--- src/rtl/posit_pkg.sv ---
// posit_pkg: shared posit datapath constants, FSM state encoding and scale saturation limits
package posit_pkg;
  localparam int ES      = 3;
  localparam int SCALE_W = 10;
  localparam int MANT_W  = 64;
  localparam logic signed [SCALE_W-1:0] SCALE_MAX = {1'b0, {(SCALE_W-1){1'b1}}};
  localparam logic signed [SCALE_W-1:0] SCALE_MIN = {1'b1, {(SCALE_W-1){1'b0}}};
  typedef enum logic [1:0] {IDLE, CHECK, SHIFT, FINAL} state_t;
endpackage

--- src/rtl/adjustment_scale_split.sv ---
// scale_split: splits a signed scale into sign, regime magnitude |floor(scale/8)| and exponent scale mod 8
// Ports: scale (in, signed) -> exp_sign, adj_regime (saturates at 63), adj_exp
module scale_split
  import posit_pkg::*;
(
  input  logic signed [SCALE_W-1:0] scale,
  output logic                      exp_sign,
  output logic [5:0]                adj_regime,
  output logic [ES-1:0]             adj_exp
);
  logic signed [SCALE_W-ES-1:0] k;
  logic [SCALE_W-ES-1:0] k_mag;
  assign k          = scale[SCALE_W-1:ES];
  assign k_mag      = k[SCALE_W-ES-1] ? -k : k;
  // only k = -64 produces magnitude 64, which does not fit the 6-bit regime
  assign adj_regime = k_mag[SCALE_W-ES-1] ? 6'd63 : k_mag[5:0];
  assign adj_exp    = scale[ES-1:0];
  assign exp_sign   = scale[SCALE_W-1];
endmodule

--- src/rtl/adjustment.sv ---
// adjustment: posit multiplier normalization stage, moves the hidden 1 to bit 62 and corrects/splits the scale
// Ports: clk, reset (sync, active-low), start, scale_in, mant_prod in;
//        scale_out, mant_adj, shift_amt, done, adj_exp, adj_regime, exp_sign out.
// Build option ADJ_STICKY_EN: keep the bit dropped by the right shift as a sticky bit in bit 0.
module adjustment
  import posit_pkg::*;
(
  input  logic                      clk,
  input  logic                      reset,
  input  logic                      start,
  input  logic signed [SCALE_W-1:0] scale_in,
  input  logic [MANT_W-1:0]         mant_prod,
  output logic signed [SCALE_W-1:0] scale_out,
  output logic [MANT_W-1:0]         mant_adj,
  output logic [MANT_W-1:0]         shift_amt,
  output logic                      done,
  output logic [ES-1:0]             adj_exp,
  output logic [5:0]                adj_regime,
  output logic                      exp_sign
);
  state_t state_q, state_d;
  logic [MANT_W-1:0] mant_q, mant_d, mant_adj_q, mant_adj_d, mant_rsh;
  logic signed [SCALE_W-1:0] scale_q, scale_d, scale_out_q, scale_out_d, scale_inc, scale_dec;
  logic [6:0] cnt_q, cnt_d, shift_q, shift_d;
  logic [5:0] regime_q, regime_d, sp_regime;
  logic [ES-1:0] exp_q, exp_d, sp_exp;
  logic sign_q, sign_d, sp_sign, done_q, done_d;
  scale_split u_split (.scale(scale_q), .exp_sign(sp_sign), .adj_regime(sp_regime), .adj_exp(sp_exp));
  assign scale_inc = scale_q == SCALE_MAX ? scale_q : scale_q + SCALE_W'(1);
  assign scale_dec = scale_q == SCALE_MIN ? scale_q : scale_q - SCALE_W'(1);
`ifdef ADJ_STICKY_EN
  assign mant_rsh = (mant_q >> 1) | {{(MANT_W-1){1'b0}}, mant_q[0]};
`else
  assign mant_rsh = mant_q >> 1;
`endif
  always_ff @(posedge clk) begin
    if (!reset) begin
      state_q     <= IDLE;
      mant_q      <= '0;
      scale_q     <= '0;
      cnt_q       <= '0;
      mant_adj_q  <= '0;
      scale_out_q <= '0;
      shift_q     <= '0;
      regime_q    <= '0;
      exp_q       <= '0;
      sign_q      <= 1'b0;
      done_q      <= 1'b0;
    end else begin
      state_q     <= state_d;
      mant_q      <= mant_d;
      scale_q     <= scale_d;
      cnt_q       <= cnt_d;
      mant_adj_q  <= mant_adj_d;
      scale_out_q <= scale_out_d;
      shift_q     <= shift_d;
      regime_q    <= regime_d;
      exp_q       <= exp_d;
      sign_q      <= sign_d;
      done_q      <= done_d;
    end
  end
  always_comb begin
    state_d = state_q;
    mant_d  = mant_q;
    scale_d = scale_q;
    cnt_d   = cnt_q;
    case (state_q)
      IDLE: if (start) begin
        mant_d  = mant_prod;
        scale_d = scale_in;
        cnt_d   = '0;
        state_d = CHECK;
      end
      CHECK: if (mant_q[MANT_W-1]) begin
        mant_d  = mant_rsh;
        scale_d = scale_inc;
        cnt_d   = 7'd1;
        state_d = FINAL;
      end else begin
        state_d = (mant_q[MANT_W-2] || mant_q == '0) ? FINAL : SHIFT;
      end
      SHIFT: begin
        mant_d  = mant_q << 1;
        scale_d = scale_dec;
        cnt_d   = cnt_q + 7'd1;
        // leave as soon as the bit moving into position 62 is the leading one
        state_d = mant_q[MANT_W-3] ? FINAL : SHIFT;
      end
      default: state_d = IDLE;
    endcase
  end
  always_comb begin
    done_d      = state_q == FINAL;
    mant_adj_d  = done_d ? mant_q : mant_adj_q;
    scale_out_d = done_d ? scale_q : scale_out_q;
    shift_d     = done_d ? cnt_q : shift_q;
    regime_d    = done_d ? sp_regime : regime_q;
    exp_d       = done_d ? sp_exp : exp_q;
    sign_d      = done_d ? sp_sign : sign_q;
  end
  assign mant_adj   = mant_adj_q;
  assign scale_out  = scale_out_q;
  assign shift_amt  = {{(MANT_W-7){1'b0}}, shift_q};
  assign adj_regime = regime_q;
  assign adj_exp    = exp_q;
  assign exp_sign   = sign_q;
  assign done       = done_q;
endmodule

--- config.mk ---
export PLATFORM = ihp-sg13g2
export DESIGN_NAME = adjustment
export DESIGN_NICKNAME = d
export VERILOG_FILES = /design/src/rtl/posit_pkg.sv /design/src/rtl/adjustment_scale_split.sv /design/src/rtl/adjustment.sv
export SDC_FILE = /design/constraint.sdc
export NUM_CORES = 1
export LEC_CHECK = 0
export BUFFER_PORTS_ARGS = -buffer_cell sg13g2_buf_4
export CAP_MARGIN = 40
export CORE_MARGIN = 20
export CORE_UTILIZATION = 50
export CTS_CLUSTER_SIZE = 6
export DETAILED_ROUTE_END_ITERATION = 16
export PLACE_DENSITY_LB_ADDON = 0.2
export SETUP_SLACK_MARGIN = 0.15
export SYNTH_ARGS = -nofsm -noshare
export SYNTH_HDL_FRONTEND = slang
export SYNTH_SLANG_ARGS = --single-unit
--- constraint.sdc ---
create_clock -name clk -period 1.2 [get_ports clk]
set_input_delay 0.06 -clock clk [delete_from_list [all_inputs] [get_ports clk]]
set_output_delay 0.06 -clock clk [all_outputs]
set_load 0.05 [all_outputs]
--- ihp-sg13g2_excerpts/config.mk ---
# Excerpt of ihp-sg13g2/config.mk
# The design's config.mk overrides what is set with ?=.
export DONT_USE_CELLS += \
sg13g2_lgcp_1 \
sg13g2_sighold \
sg13g2_slgcp_1 \
sg13g2_dfrbp_2
export IO_PLACER_V ?= Metal2
export IO_PLACER_H ?= Metal3
export MIN_ROUTING_LAYER    ?= Metal2
export MAX_ROUTING_LAYER    ?= Metal5
--- ihp-sg13g2_excerpts/tech.lef ---
# Excerpt of ihp-sg13g2/lef/sg13g2_tech.lef
LAYER Metal1
  TYPE ROUTING ;
  DIRECTION HORIZONTAL ;
  PITCH 0.42 ;
  WIDTH 0.16 ;
END Metal1
LAYER Metal2
  TYPE ROUTING ;
  DIRECTION VERTICAL ;
  PITCH 0.48 ;
  WIDTH 0.20 ;
END Metal2
LAYER Metal3
  TYPE ROUTING ;
  DIRECTION HORIZONTAL ;
  PITCH 0.42 ;
  WIDTH 0.20 ;
END Metal3
LAYER Metal4
  TYPE ROUTING ;
  DIRECTION VERTICAL ;
  PITCH 0.48 ;
  WIDTH 0.20 ;
END Metal4
LAYER Metal5
  TYPE ROUTING ;
  DIRECTION HORIZONTAL ;
  PITCH 0.42 ;
  WIDTH 0.20 ;
END Metal5
# Excerpt of ihp-sg13g2/lef/sg13g2_stdcell.lef
SITE CoreSite
  CLASS CORE ;
  SIZE 0.48 BY 3.78 ;
END CoreSite
--- ihp-sg13g2_excerpts/setRC.tcl ---
# Excerpt of ihp-sg13g2/setRC.tcl
# Resistance in kohm and capacitance in pF, per um of wire. Final timing uses extracted values instead.
set_layer_rc -layer Metal2 -resistance 2.53519E-03 -capacitance 1.69121E-04
set_layer_rc -layer Metal3 -resistance 1.54329E-03 -capacitance 1.82832E-04
set_layer_rc -layer Metal4 -resistance 6.31424E-04 -capacitance 1.66454E-04
set_layer_rc -layer Metal5 -resistance 6.84051E-04 -capacitance 8.57431E-05
set_wire_rc -signal -resistance 2.07259E-03 -capacitance 1.73072E-04
set_wire_rc -clock -resistance 2.48603E-03 -capacitance 1.44812E-04
--- ihp-sg13g2_excerpts/cells.lib ---
/* An excerpt, not the whole library; the values are those that the flow read. Cells: for some kinds
   of gate, the type with the most total area after synthesis of the first run. It also covers part
   of the worst setup path after synthesis of the first run. Some of that path's arcs have their
   delay table, with only the index points near the path's slews and loads. Other cells, attributes
   and tables are omitted. */
/* ihp-sg13g2/lib/sg13g2_stdcell_typ_1p20V_25C.lib */
library (sg13g2_stdcell_typ_1p20V_25C) {
  delay_model : table_lookup;
  capacitive_load_unit (1,pf);
  leakage_power_unit : "1pW";
  time_unit : "1ns";
  voltage_unit : "1V";
  nom_temperature : 25;
  nom_voltage : 1.2;
  operating_conditions (sg13g2_stdcell_typ_1p20V_25C) {
    process : 1;
    temperature : 25;
    voltage : 1.2;
  }
  lu_table_template (TIMING_DELAY_7x7ds1) {
    variable_1 : input_net_transition;
    variable_2 : total_output_net_capacitance;
  }
  cell (sg13g2_a21oi_1) {
    area : 9.072;
    cell_leakage_power : 114.477;
    pin (Y) {
      direction : "output";
      function : "!((A1*A2)+B1)";
      max_capacitance : 0.3;
    }
    pin (A1) {
      direction : "input";
      capacitance : 0.00301392;
      rise_capacitance : 0.00298592;
      fall_capacitance : 0.00304192;
    }
    pin (A2) {
      direction : "input";
      capacitance : 0.00304949;
      rise_capacitance : 0.00309582;
      fall_capacitance : 0.00300316;
    }
    pin (B1) {
      direction : "input";
      capacitance : 0.00287829;
      rise_capacitance : 0.0029488;
      fall_capacitance : 0.00280779;
    }
  }
  cell (sg13g2_a21oi_2) {
    area : 14.5152;
    pin (Y) {
      direction : "output";
      function : "!((A1*A2)+B1)";
      max_capacitance : 0.6;
      timing () {
        related_pin : "A1";
        timing_sense : negative_unate;
        timing_type : combinational;
        cell_rise (TIMING_DELAY_7x7ds1) {
          index_1 ("0.0186, 0.0966, 0.174");
          index_2 ("0.001, 0.0468");
          values ( \
            "0.0426892, 0.17852", \
            "0.0672979, 0.210893", \
            "0.0802396, 0.238021" \
          );
        }
      }
    }
    pin (A1) {
      direction : "input";
      capacitance : 0.00581304;
      rise_capacitance : 0.00575811;
      fall_capacitance : 0.00586796;
    }
    pin (A2) {
      direction : "input";
      capacitance : 0.00608028;
      rise_capacitance : 0.00617136;
      fall_capacitance : 0.0059892;
    }
    pin (B1) {
      direction : "input";
      capacitance : 0.00564011;
      rise_capacitance : 0.00578165;
      fall_capacitance : 0.00549856;
    }
  }
  cell (sg13g2_buf_16) {
    area : 45.36;
    pin (X) {
      direction : "output";
      function : "A";
      max_capacitance : 4.8;
      timing () {
        related_pin : "A";
        timing_sense : positive_unate;
        timing_type : combinational;
        cell_fall (TIMING_DELAY_7x7ds1) {
          index_1 ("0.0186, 0.0966");
          index_2 ("0.001, 0.3744");
          values ( \
            "0.0631229, 0.12956", \
            "0.100157, 0.167888" \
          );
        }
      }
    }
    pin (A) {
      direction : "input";
      capacitance : 0.0170499;
      rise_capacitance : 0.0173358;
      fall_capacitance : 0.016764;
    }
  }
  cell (sg13g2_dfrbpq_1) {
    area : 48.9888;
    cell_leakage_power : 510.516;
    pin (Q) {
      direction : "output";
      function : "IQ";
      max_capacitance : 0.3;
      timing () {
        related_pin : "CLK";
        timing_sense : non_unate;
        timing_type : rising_edge;
        cell_rise (TIMING_DELAY_7x7ds1) {
          index_1 ("0.0186, 0.0966, 0.174");
          index_2 ("0.001, 0.0234");
          values ( \
            "0.156312, 0.221556", \
            "0.193883, 0.259702", \
            "0.219552, 0.28525" \
          );
        }
      }
    }
    pin (CLK) {
      direction : "input";
      capacitance : 0.00276968;
      rise_capacitance : 0.00296935;
      fall_capacitance : 0.00253673;
    }
    pin (D) {
      direction : "input";
      capacitance : 0.00141962;
      rise_capacitance : 0.00140953;
      fall_capacitance : 0.00142972;
    }
    pin (RESET_B) {
      direction : "input";
      capacitance : 0.00508666;
      rise_capacitance : 0.00509659;
      fall_capacitance : 0.00507838;
    }
    ff (IQ,IQN) {
      clear : "RESET_B'";
      clocked_on : "CLK";
      next_state : "D";
    }
  }
  cell (sg13g2_mux2_1) {
    area : 18.144;
    cell_leakage_power : 246.339;
    pin (X) {
      direction : "output";
      function : "(!S*A0)+(S*A1)";
      max_capacitance : 0.3;
    }
    pin (A0) {
      direction : "input";
      capacitance : 0.00278055;
      rise_capacitance : 0.00282301;
      fall_capacitance : 0.00273808;
    }
    pin (A1) {
      direction : "input";
      capacitance : 0.00288461;
      rise_capacitance : 0.0029269;
      fall_capacitance : 0.00284232;
    }
    pin (S) {
      direction : "input";
      capacitance : 0.00505031;
      rise_capacitance : 0.00509659;
      fall_capacitance : 0.00500403;
    }
  }
  cell (sg13g2_nand2_1) {
    area : 7.2576;
    cell_leakage_power : 81.2456;
    pin (Y) {
      direction : "output";
      function : "!(A*B)";
      max_capacitance : 0.3;
    }
    pin (A) {
      direction : "input";
      capacitance : 0.00288593;
      rise_capacitance : 0.00292764;
      fall_capacitance : 0.00284422;
    }
    pin (B) {
      direction : "input";
      capacitance : 0.00297812;
      rise_capacitance : 0.00309603;
      fall_capacitance : 0.0028602;
    }
  }
  cell (sg13g2_nand2b_1) {
    area : 9.072;
    pin (Y) {
      direction : "output";
      function : "!(!A_N*B)";
      max_capacitance : 0.3;
      timing () {
        related_pin : "A_N";
        timing_sense : positive_unate;
        timing_type : combinational;
        cell_fall (TIMING_DELAY_7x7ds1) {
          index_1 ("0.0186, 0.0966, 0.174");
          index_2 ("0.001, 0.0234");
          values ( \
            "0.0626503, 0.158686", \
            "0.0948581, 0.191487", \
            "0.11484, 0.211766" \
          );
        }
      }
    }
    pin (A_N) {
      direction : "input";
      capacitance : 0.00224218;
      rise_capacitance : 0.0022721;
      fall_capacitance : 0.00221226;
    }
    pin (B) {
      direction : "input";
      capacitance : 0.00302537;
      rise_capacitance : 0.00314371;
      fall_capacitance : 0.00290704;
    }
  }
  cell (sg13g2_nand4_1) {
    area : 10.8864;
    pin (Y) {
      direction : "output";
      function : "!(A*B*C*D)";
      max_capacitance : 0.3;
      timing () {
        related_pin : "D";
        timing_sense : negative_unate;
        timing_type : combinational;
        cell_fall (TIMING_DELAY_7x7ds1) {
          index_1 ("0.0186, 0.0966");
          index_2 ("0.001, 0.0234");
          values ( \
            "0.0829563, 0.26089", \
            "0.108794, 0.289985" \
          );
        }
      }
    }
    pin (A) {
      direction : "input";
      capacitance : 0.00287103;
      rise_capacitance : 0.00290247;
      fall_capacitance : 0.00283958;
    }
    pin (B) {
      direction : "input";
      capacitance : 0.00301034;
      rise_capacitance : 0.00310698;
      fall_capacitance : 0.00291369;
    }
    pin (C) {
      direction : "input";
      capacitance : 0.00302907;
      rise_capacitance : 0.00313842;
      fall_capacitance : 0.00291972;
    }
    pin (D) {
      direction : "input";
      capacitance : 0.00299934;
      rise_capacitance : 0.00312127;
      fall_capacitance : 0.00287742;
    }
  }
  cell (sg13g2_nor4_2) {
    area : 21.7728;
    pin (Y) {
      direction : "output";
      function : "!(A+B+C+D)";
      max_capacitance : 0.6;
      timing () {
        related_pin : "B";
        timing_sense : negative_unate;
        timing_type : combinational;
        cell_rise (TIMING_DELAY_7x7ds1) {
          index_1 ("0.174, 0.3294");
          index_2 ("0.001, 0.0468");
          values ( \
            "0.148284, 0.429142", \
            "0.171035, 0.469407" \
          );
        }
      }
    }
    pin (A) {
      direction : "input";
      capacitance : 0.00575888;
      rise_capacitance : 0.00569235;
      fall_capacitance : 0.0058254;
    }
    pin (B) {
      direction : "input";
      capacitance : 0.00571716;
      rise_capacitance : 0.00569981;
      fall_capacitance : 0.0057345;
    }
    pin (C) {
      direction : "input";
      capacitance : 0.00567206;
      rise_capacitance : 0.00570015;
      fall_capacitance : 0.00564397;
    }
    pin (D) {
      direction : "input";
      capacitance : 0.00553397;
      rise_capacitance : 0.00571868;
      fall_capacitance : 0.00534926;
    }
  }
}
# Use of the excerpt's cells after synthesis of the first run
[synth_cells_by_type]
columns = ["lib_cell", "count", "total_area_um2"]
rows = [
  ["dfrbpq_1", 171, 8377.1],
  ["nand2_1", 298, 2162.8],
  ["a21oi_1", 232, 2104.7],
  ["mux2_1", 65, 1179.4],
  ["nand2b_1", 68, 616.9],
  ["nand4_1", 10, 108.9],
  ["buf_16", 1, 45.4],
  ["nor4_2", 2, 43.5],
  ["a21oi_2", 1, 14.5],
  ["types not in the excerpt (26)", 474, 4089.4],
  ["all cells", 1322, 18742.5],
]

# Slew, load and delay along the worst setup path after synthesis of the first run
# Ideal clock, no wire load.
[synth_launch]
kind = "register to register"
launch_clk_at_ns = 0.0000
[synth_path_arcs]
columns = ["lib_cell", "pins", "edge_in_out", "input_slew_ns", "fanout", "load_cap_pF", "arc_delay_ns", "t_out_ns"]
rows = [
  ["dfrbpq_1", "CLK -> Q", "rise -> rise", 0.0000, 5, 0.0134, 0.1835, 0.1835],
  ["nand4_1", "D -> Y", "rise -> fall", 0.0648, 4, 0.0148, 0.2090, 0.3925],
  ["nor4_2", "B -> Y", "fall -> rise", 0.1970, 3, 0.0086, 0.1990, 0.5915],
  ["a221oi_1", "A2 -> Y", "rise -> fall", 0.1449, 1, 0.0036, 0.1157, 0.7072],
  ["buf_4", "A -> X", "fall -> fall", 0.0820, 9, 0.0375, 0.1185, 0.8257],
  ["buf_16", "A -> X", "fall -> fall", 0.0446, 10, 0.0314, 0.0809, 0.9066],
  ["nand2b_1", "A_N -> Y", "fall -> fall", 0.0227, 1, 0.0059, 0.0852, 0.9918],
  ["a21oi_2", "A1 -> Y", "fall -> rise", 0.0532, 1, 0.0014, 0.0549, 1.0466],
]
[synth_path_end]
t_arrival_ns = 1.0466
t_required_ns = 1.0756
slack_ns = 0.0290

==> metrics.cfg, run 1 <==
[global_route]
grt_max_degree=17
grt_pass1_wl_mm=77.3
overflow=0
antenna_found_initial=0
grtUsageTotal_pct=12.1
first_global_vias=10958

[placed_design]
preCtsSetupSlack_ps=-407
placedCellCount=1814
gp_congestion=0.540
portBuffers=168
detailed_place_hpwl_mm=36.3
dpl_cell_area_sq_um=24000

[floorplanning]
io_pins=226
dieHeight_microns=234
coreArea_sq_um=36600
start_util_pct=51.3
fp-row-count=50
dieArea_sq_um=54600
fp.dieW_microns=234
nWellTaps=0

[sta]
setup_slack_ps=-80.2
max_freq_mhz=781
finalSetupViolations=13
final.period_utilization_pct=107
finalHoldViolCount=0
fin_crit_ps=1280
slew_headroom_pct=89.5
finalMaxSlewViolations=0
clock_skew_ps=8.84
drv_fanout=1
worst_pin_slew_ps=263
rsz0062_at_grt=true

[pwr]
p_leak_nw=717
p_int_mw=15.8
switching_power_mw=5.68
clock_power_share_pct=27.8
comb_power_share_pct=31.6
power.density_nw_per_um2=684
ir_drop_mv=15.5
total_power_mw=21.4
seq_power_share_pct=40.6
p_sw_share_pct=26.5

[worst_hold_path]
worstHoldPathType=input port to register

[route]
drc_errors=0
dr_wl_metal4_mm=5.01
wl_per_cell_microns=30.6
metal2_length_mm=32.0
postRouteWirelength_mm=59.7
drt-pass1-iter-count=4
highest_layer=Metal5
vias=11865
antenna_left=0
vias_per_cell=6.09
route.metal3.wl_mm=22.6
drt_iter0_drc=981

[clock_network]
insertion_delay_ps=380
clock_path_buffers=3
htreeDepth=5
clock-root-buffer=buf_8
tritoncts=built
clock_sinks=171
cts.clk_slew.worst_paths_ps=30
numCtsBuffers=49

[final_layout]
drive_gt1_share_pct=41.6
n_antenna_cell=0
area_growth_pct=67.1
fin_util_pct=85.7
stdcell_count=1949
nets=2017
final_area_sq_um=31300

[setup_path]
cp-start-kind=register
endpoint_kind=register
cp.arrival_ps=1520
required_ps=1440
path_class=register to register
path_max_fanout=2

[logic_synthesis]
synthCells=1322
synth-seq-cells=171
yosysWarnings=1
syn_area_sq_um=18700
postSynthAreaPerCell_sq_um=14.2
synth.distinct_cells=35
ys_seq_area_share_pct=44.7

[job]
drv_cap=0

[status]
violations=fanout limit, setup timing
status=finished, violations left

==> state kept, by name, indices dropped and copies added (netlist names) <==
| signal | flops |
|---|---|
| adj_regime | 6 |
| cnt_q | 7 |
| done | 1 |
| mant_adj | 64 |
| mant_q | 64 |
| scale_out | 10 |
| scale_q | 10 |
| shift_q | 7 |
| state_q | 2 |
==> layout by cell type (no fill, tap or decap), types with 8 or more instances in the layout <==
cell type	instances
buf_4	181
a21oi_2	180
tiehi	171
buf_1	165
nand2_2	158
dfrbpq_1	158
nand2_1	140
buf_16	95
o21ai_1	90
buf_8	78
nand2b_1	68
mux2_1	65
tielo	57
a21oi_1	53
nor2_2	45
buf_2	41
nor2_1	38
inv_1	24
nand3_1	18
dfrbpq_2	13
nor4_1	12
nand4_1	10
a221oi_1	9
nor2b_1	9
nor4_2	8
a21o_1	8
==> cell families after synthesis <==
family                    after synthesis  synth area share [%]
and+or+nand+nor                       538                  23.0
AOI/OAI and AO/OA                     347                  17.3
buffers and inverters                 191                  7.97
DFF                                   171                  44.7
muxes                                  65                  6.29
xor gates and xnor gates                8                 0.620
other                                   2                0.0774
==> Yosys cell counts <==
library cell  number  share of area (%)
nor4_2             2               0.23
and3_1             2               0.14
a221oi_1           9               0.70
or4_1              2               0.15
a21oi_2            1              0.077
xor2_1             2               0.15
buf_2             31                1.5
nand3_1           18               0.87
buf_1            141                5.5
mux2_1            65                6.3
nor3_1             6               0.29
a22oi_1            7               0.41
nor3_2             2               0.17
buf_4              3               0.23
a21oi_1          232                 11
or3_1              3               0.20
tiehi              1              0.039
buf_8              1               0.13
nand4_1           10               0.58
nand3b_1           1              0.068
xnor2_1            6               0.46
and4_1             1              0.077
nor2_1            83                3.2
buf_16             1               0.24
or2_1              5               0.24
nand2b_1          68                3.3
inv_1             14               0.41
tielo              1              0.039
and2_1             8               0.39
a21o_1             8               0.54
nor2b_1           11               0.53
nor4_1            18                1.0
o21ai_1           90                4.4
nand2_1          298                 12
dfrbpq_1         171                 45
==> repair_timing <==
item,CTS,global route
hold buffers,7,0
pin swaps,135,165
resized for setup,372,350
endpoints found under the setup margin,165,170
endpoints found under the hold margin,13,0
setup buffers,32,36
==> metal layers <==
metal	GRT usage [%]	vias up
Metal1	-	5561
Metal2	32.6	5604
Metal3	17.0	694
Metal4	0.425	6
Metal5	0	-
==> area by class of cell <==
class / instances / area, sq um
clock buffer: 49 / 1500
clock inverter: 11 / 59.9
fill: 1071 / 5230
inverter: 14 / 88.9
multi-input combinational: 958 / 10700
sequential: 171 / 8400
tie: 228 / 1650
timing repair buffer: 518 / 8960
==> stage by stage <==
stage                     TNS [ps]  hold slack (ps)
after CTS                     -142             2.29
after floorplan                  0              173
final                         -379             34.7
after global routing         -1850             18.7
after detailed placement     -6770              258
after global placement           0              254
==> critical path, cell delays in order, from the launching register on <==
cell      delay (ps)
dfrbpq_1         180
nor4_1           260
buf_1            160
nand4_1          140
nor4_2           220
nor4_2            80
o21ai_1          100
==> power by group through the flow <==
stage               Sequential, mW  Clock (mW)  Combinational (mW)
floorplan                     8.74           0                2.56
CTS                           8.64        5.93                5.27
global route                  8.73        6.22                7.16
global placement              8.68           0                3.93
finish                        8.70        5.96                6.78
detailed placement            8.69           0                4.01
==> path summary, 6_finish.rpt <==
path | from | end | slack, ps | depth (start not counted)
setup / recovery | mant_q[14]$_SDFFE_PN0P_ | state_q[0]$_SDFFE_PN0P_ | -80 | 6
hold / removal | scale_in[7] | scale_q[7]$_SDFFE_PN0P_ | 30 | 5
setup reg to reg | mant_q[14]$_SDFFE_PN0P_ | state_q[0]$_SDFFE_PN0P_ | -80 | 6
hold reg to reg | mant_adj[61]$_SDFFE_PN0P_ | mant_adj[61]$_SDFFE_PN0P_ | 300 | 2
No activity file was read; power rests on OpenSTA's default activity.
==> run 2: changes to the inputs <==
==> constraint.sdc (replaced) <==
create_clock -name clk -period 1.2 [get_ports clk]
set_input_delay 0.24 -clock clk [delete_from_list [all_inputs] [get_ports clk]]
set_output_delay 0.24 -clock clk [all_outputs]
set_load 0.05 [all_outputs]
==> metrics.cfg, run 2 (synthesized netlist as in run 1, its figures left out) <==
[global_route]
overflow=0
grt_max_degree=17
grt_pass1_wl_mm=75.1
first_global_vias=10801
antenna_found_initial=0
grtUsageTotal_pct=11.7

[setup_path]
r2r_cells=8
crit_chain=buf_1 -> nor3_2 -> a21o_2 -> a221oi_1 -> buf_2 -> buf_2 -> o21ai_1 -> a221oi_1
slowest_delay_ps=240
crit_cells=8
cpMaxStageDelayCell=dfrbpq_2
rr_startpoint=state_q[0]$_SDFFE_PN0P_
cp-startpoint=state_q[0]$_SDFFE_PN0P_
required_ps=1440
endpoint_kind=register
crit_buf_inv=3
cp_top_family=compound AO/OA/AOI/OAI gates
path_max_fanout=7
path_class=register to register
cp.arrival_ps=1530
cp-start-kind=register

[route]
route.metal3.wl_mm=22.1
dr_wl_metal4_mm=5.11
drt_iter0_drc=1057
wl_per_cell_microns=29.9
antenna_left=0
drt-pass1-iter-count=5
drc_errors=0
metal2_length_mm=30.9
vias=11761
vias_per_cell=6.04
postRouteWirelength_mm=58.2

[sta]
worst_pin_slew_ps=245
clock_skew_ps=13.9
slew_headroom_pct=90.2
hold_slack_ps=101
drv_fanout=1
setup_tns_ps=-1480
finalHoldViolCount=0
rsz0062_at_grt=true
finalMaxSlewViolations=0
fin_crit_ps=1290
setup_slack_ps=-91.9
max_freq_mhz=774
finalSetupViolations=30
final.period_utilization_pct=108

[pwr]
p_leak_nw=724
ir_drop_mv=14.6
power.density_nw_per_um2=696

[final_layout]
final_area_sq_um=30800
layout_commonest_cell=buf_4
nets=2014
drive_gt1_share_pct=38.5
layout_common_cells=175 x buf_4, 171 x tiehi, 169 x nand2_1
n_antenna_cell=0
area_growth_pct=64.5
stdcell_count=1946

[clock_network]
htreeDepth=5
clock_sinks=171
clock_path_buffers=3
tritoncts=built
clock-root-buffer=buf_8
insertion_delay_ps=390
cts.clk_slew.worst_paths_ps=30
numCtsBuffers=49

[floorplanning]
dieHeight_microns=234
start_util_pct=51.3
coreArea_sq_um=36600
fp-row-count=50
io_pins=226
fp.dieW_microns=234
dieArea_sq_um=54600
nWellTaps=0

[placed_design]
portBuffers=168
dpl_cell_area_sq_um=23900
placedCellCount=1824
gp_congestion=0.542
detailed_place_hpwl_mm=35.9

[worst_hold_path]
whs_path_depth=3
worstHoldPathType=input port to register
hp-start=scale_in[0]

[status]
violations=fanout limit, setup timing
status=finished, violations left

[job]
drv_cap=0

-- run 2: changes by cell type in the layout (fill, tap and decap cells not counted), moves of 7 or more --
| cell | change |
|---|---|
| a21oi_1 | +34 |
| a21oi_2 | -34 |
| buf_16 | -7 |
| buf_2 | +7 |
| buf_8 | +11 |
| dlygate4sd3_1 | -7 |
| nand2_1 | +29 |
| nand2_2 | -29 |
-- run 2: cell type report --
class                           count  area (sq um)
Clock buffer                       49          1500
Fill cell                        1180          5720
Inverter                           14          87.1
Multi-Input combinational cell    958         10400
Timing Repair Buffer              515          8750
Clock inverter                     11          59.9
Sequential cell                   171          8400
Tie cell                          228          1650
-- run 2: worst paths after layout --
check	to	slack (ps)
worst max-delay path	scale_q[0]$_SDFFE_PN0P_	-90
worst min-delay path	scale_q[0]$_SDFFE_PN0P_	100
worst max register to register	scale_q[0]$_SDFFE_PN0P_	-90
worst min register to register	mant_adj[4]$_SDFFE_PN0P_	300
-- run 2: metrics by stage --
stage | util, % | power, mW | worst slack, ps
4_1_cts | 77.3 | 20.0 | 9.47
2_1_floorplan | - | 11.3 | 53.3
5_1_grt | 84.3 | 22.1 | -159
3_3_place_gp | 65.4 | 12.6 | -31.4
3_5_place_dp | 65.5 | 12.7 | -618
6_report | 84.3 | 21.5 | -91.9
-- run 2: power by group --
| part | internal (mW) | switching [mW] |
|---|---|---|
| Sequential | 8.39 | 0.301 |
| Combinational | 3.41 | 3.32 |
| Clock | 3.99 | 2.06 |
-- run 2: timing repair --
item                                    in CTS  in global routing
endpoints found under the setup margin     170                167
pin swaps                                  106                176
gates resized for setup                    316                343
cloned                                       0                  0
setup buffers                               33                 30
hold buffers                                 0                  0
-- run 2: layer usage --
layer   vias to the layer above  GRT usage, %  part of all wire, %
Metal2                     5489          31.1                   53
Metal4                       14         0.368                  8.8
Metal5                        -             0                0.086
Metal1                     5540             -                    -
Metal3                      718          16.9                   38
-- run 2: worst min-delay path, delay by kind of cell --
| kind | cells | cell delay (ps) |
|---|---|---|
| buffers and inverters | 1 | 60 |
| AOI/OAI and AO/OA | 2 | 140 |
==> run 3: changes to the inputs <==
PLACE_DENSITY_LB_ADDON = 0.3   (was 0.2)
==> metrics.cfg, run 3 (synthesized netlist as in run 1, its figures left out) <==
[worst_hold_path]
hp-start=reset
whs_path_depth=3
worstHoldPathType=input port to register
worst_hold_path.endpoint=mant_q[62]$_SDFFE_PN0P_

[sta]
final.period_utilization_pct=110
finalSetupViolations=30
finalMaxSlewViolations=0
max_freq_mhz=757
slew_headroom_pct=89.4
worst_pin_slew_ps=267
drv_fanout=1
setup_slack_ps=-122
finalHoldViolCount=0
clock_skew_ps=9.27
rsz0062_at_grt=true
fin_crit_ps=1320

[clock_network]
insertion_delay_ps=380
tritoncts=built
clock_path_buffers=3
htreeDepth=5
numCtsBuffers=49
clock_sinks=171
clock-root-buffer=buf_8
cts.clk_slew.worst_paths_ps=30

[setup_path]
path_class=register to register
cp-start-kind=register
r2r_cells=7
path_max_fanout=4
required_ps=1440
cp.arrival_ps=1560
endpoint_kind=register
timing.rr.end=scale_q[6]$_SDFFE_PN0P_
rr_startpoint=scale_q[6]$_SDFFE_PN0P_
r2r_setup_slack_ps=-120

[placed_design]
detailed_place_hpwl_mm=35.4
placedCellCount=1782
portBuffers=168
dpl_cell_area_sq_um=23600
gp_congestion=0.532

[floorplanning]
nWellTaps=0
start_util_pct=51.3
fp.dieW_microns=234
fp-row-count=50
coreArea_sq_um=36600
dieHeight_microns=234
io_pins=226
dieArea_sq_um=54600

[final_layout]
regArea_sq_um=8390
fillers=1254
layout_common_cells=180 x buf_4, 171 x tiehi, 163 x dfrbpq_1
drive_gt1_share_pct=37.0
final_area_sq_um=29900
multiInputGateArea_sq_um=10200
layout_commonest_cell=buf_4
stdcell_count=1911
area_growth_pct=59.7
nets=1979
n_antenna_cell=0

[route]
vias_per_cell=6.07
wl_per_cell_microns=29.5
postRouteWirelength_mm=56.4
drt-pass1-iter-count=6
vias=11609
drt_iter0_drc=831
antenna_left=0
drc_errors=0

[global_route]
grtUsageTotal_pct=11.3
grt_pass1_wl_mm=72.9
grt_max_degree=17
overflow=0
antenna_found_initial=0
first_global_vias=10650

[pwr]
p_leak_nw=752
ir_drop_mv=13.2
total_power_mw=21.2
power.density_nw_per_um2=707

[status]
violations=fanout limit, setup timing
status=finished, violations left

[job]
drv_cap=0

run 3: changes by cell type in the layout (fill, tap and decap cells not counted), sizes merged:
cell / previous run / this run
buf: 564 / 529
run 3: area by class of cell:
class	count	area share (%)
multi-input cells	958	34.2
flip-flops and latches	171	28.0
repair buffers	480	26.7
tie cells	228	5.53
clock buffers	49	5.03
inverters	14	0.339
clock inverters	11	0.200
run 3: metrics by stage:
stage	util, %	hold WS (ps)	TNS [ps]	setup WS [ps]
after CTS	73.4	39.3	0	12.2
after global placement	64.5	286	-91.0	-86.2
final	81.9	60.8	-1280	-122
after detailed placement	64.5	290	-684	-73.1
after floorplan	-	283	0	53.3
after global routing	81.9	59.8	-4360	-192
run 3: worst max path at each step:
stage                                         end  slack (ps)                    start
final                     scale_q[6]$_SDFFE_PN0P_        -120  scale_q[6]$_SDFFE_PN0P_
after global routing      scale_q[6]$_SDFFE_PN0P_        -190  scale_q[6]$_SDFFE_PN0P_
after CTS                 scale_q[2]$_SDFFE_PN0P_          10  scale_q[3]$_SDFFE_PN0P_
after detailed placement  mant_q[31]$_SDFFE_PN0P_         -70  state_q[0]$_SDFFE_PN0P_
after global placement    state_q[0]$_SDFFE_PN0P_         -90  mant_q[13]$_SDFFE_PN0P_
after floorplan           scale_q[1]$_SDFFE_PN0P_          50  state_q[0]$_SDFFE_PN0P_
run 3: where the power goes:
group          internal, mW  total [mW]  switching [mW]
logic                  3.22        6.37            3.15
registers              8.39        8.78           0.389
clock network          3.99        6.00            2.01
total                  15.6        21.2            5.55
run 3: repair_timing:
| item | in CTS | in global routing |
|---|---|---|
| resized for setup | 195 | 410 |
| hold buffers | 0 | 0 |
| pin swaps | 59 | 110 |
| setup buffers | 41 | 28 |
| endpoints found under the setup margin | 165 | 171 |
run 3: metal layers:
layer / track usage (%) / up-vias / routed length (microns)
Metal1: - / 5490 / -
Metal2: 28.7 / 5466 / 29500
Metal3: 17.0 / 645 / 22000
Metal4: 0.753 / 8 / 4920
Metal5: 0 / - / 48
run 3: critical path, stage by stage, from the launching register on:
cell	delay, ps
dfrbpq_2	200
or4_1	240
nor4_2	170
a221oi_1	160
buf_1	130
buf_8	90
and2_1	70
a22oi_1	110
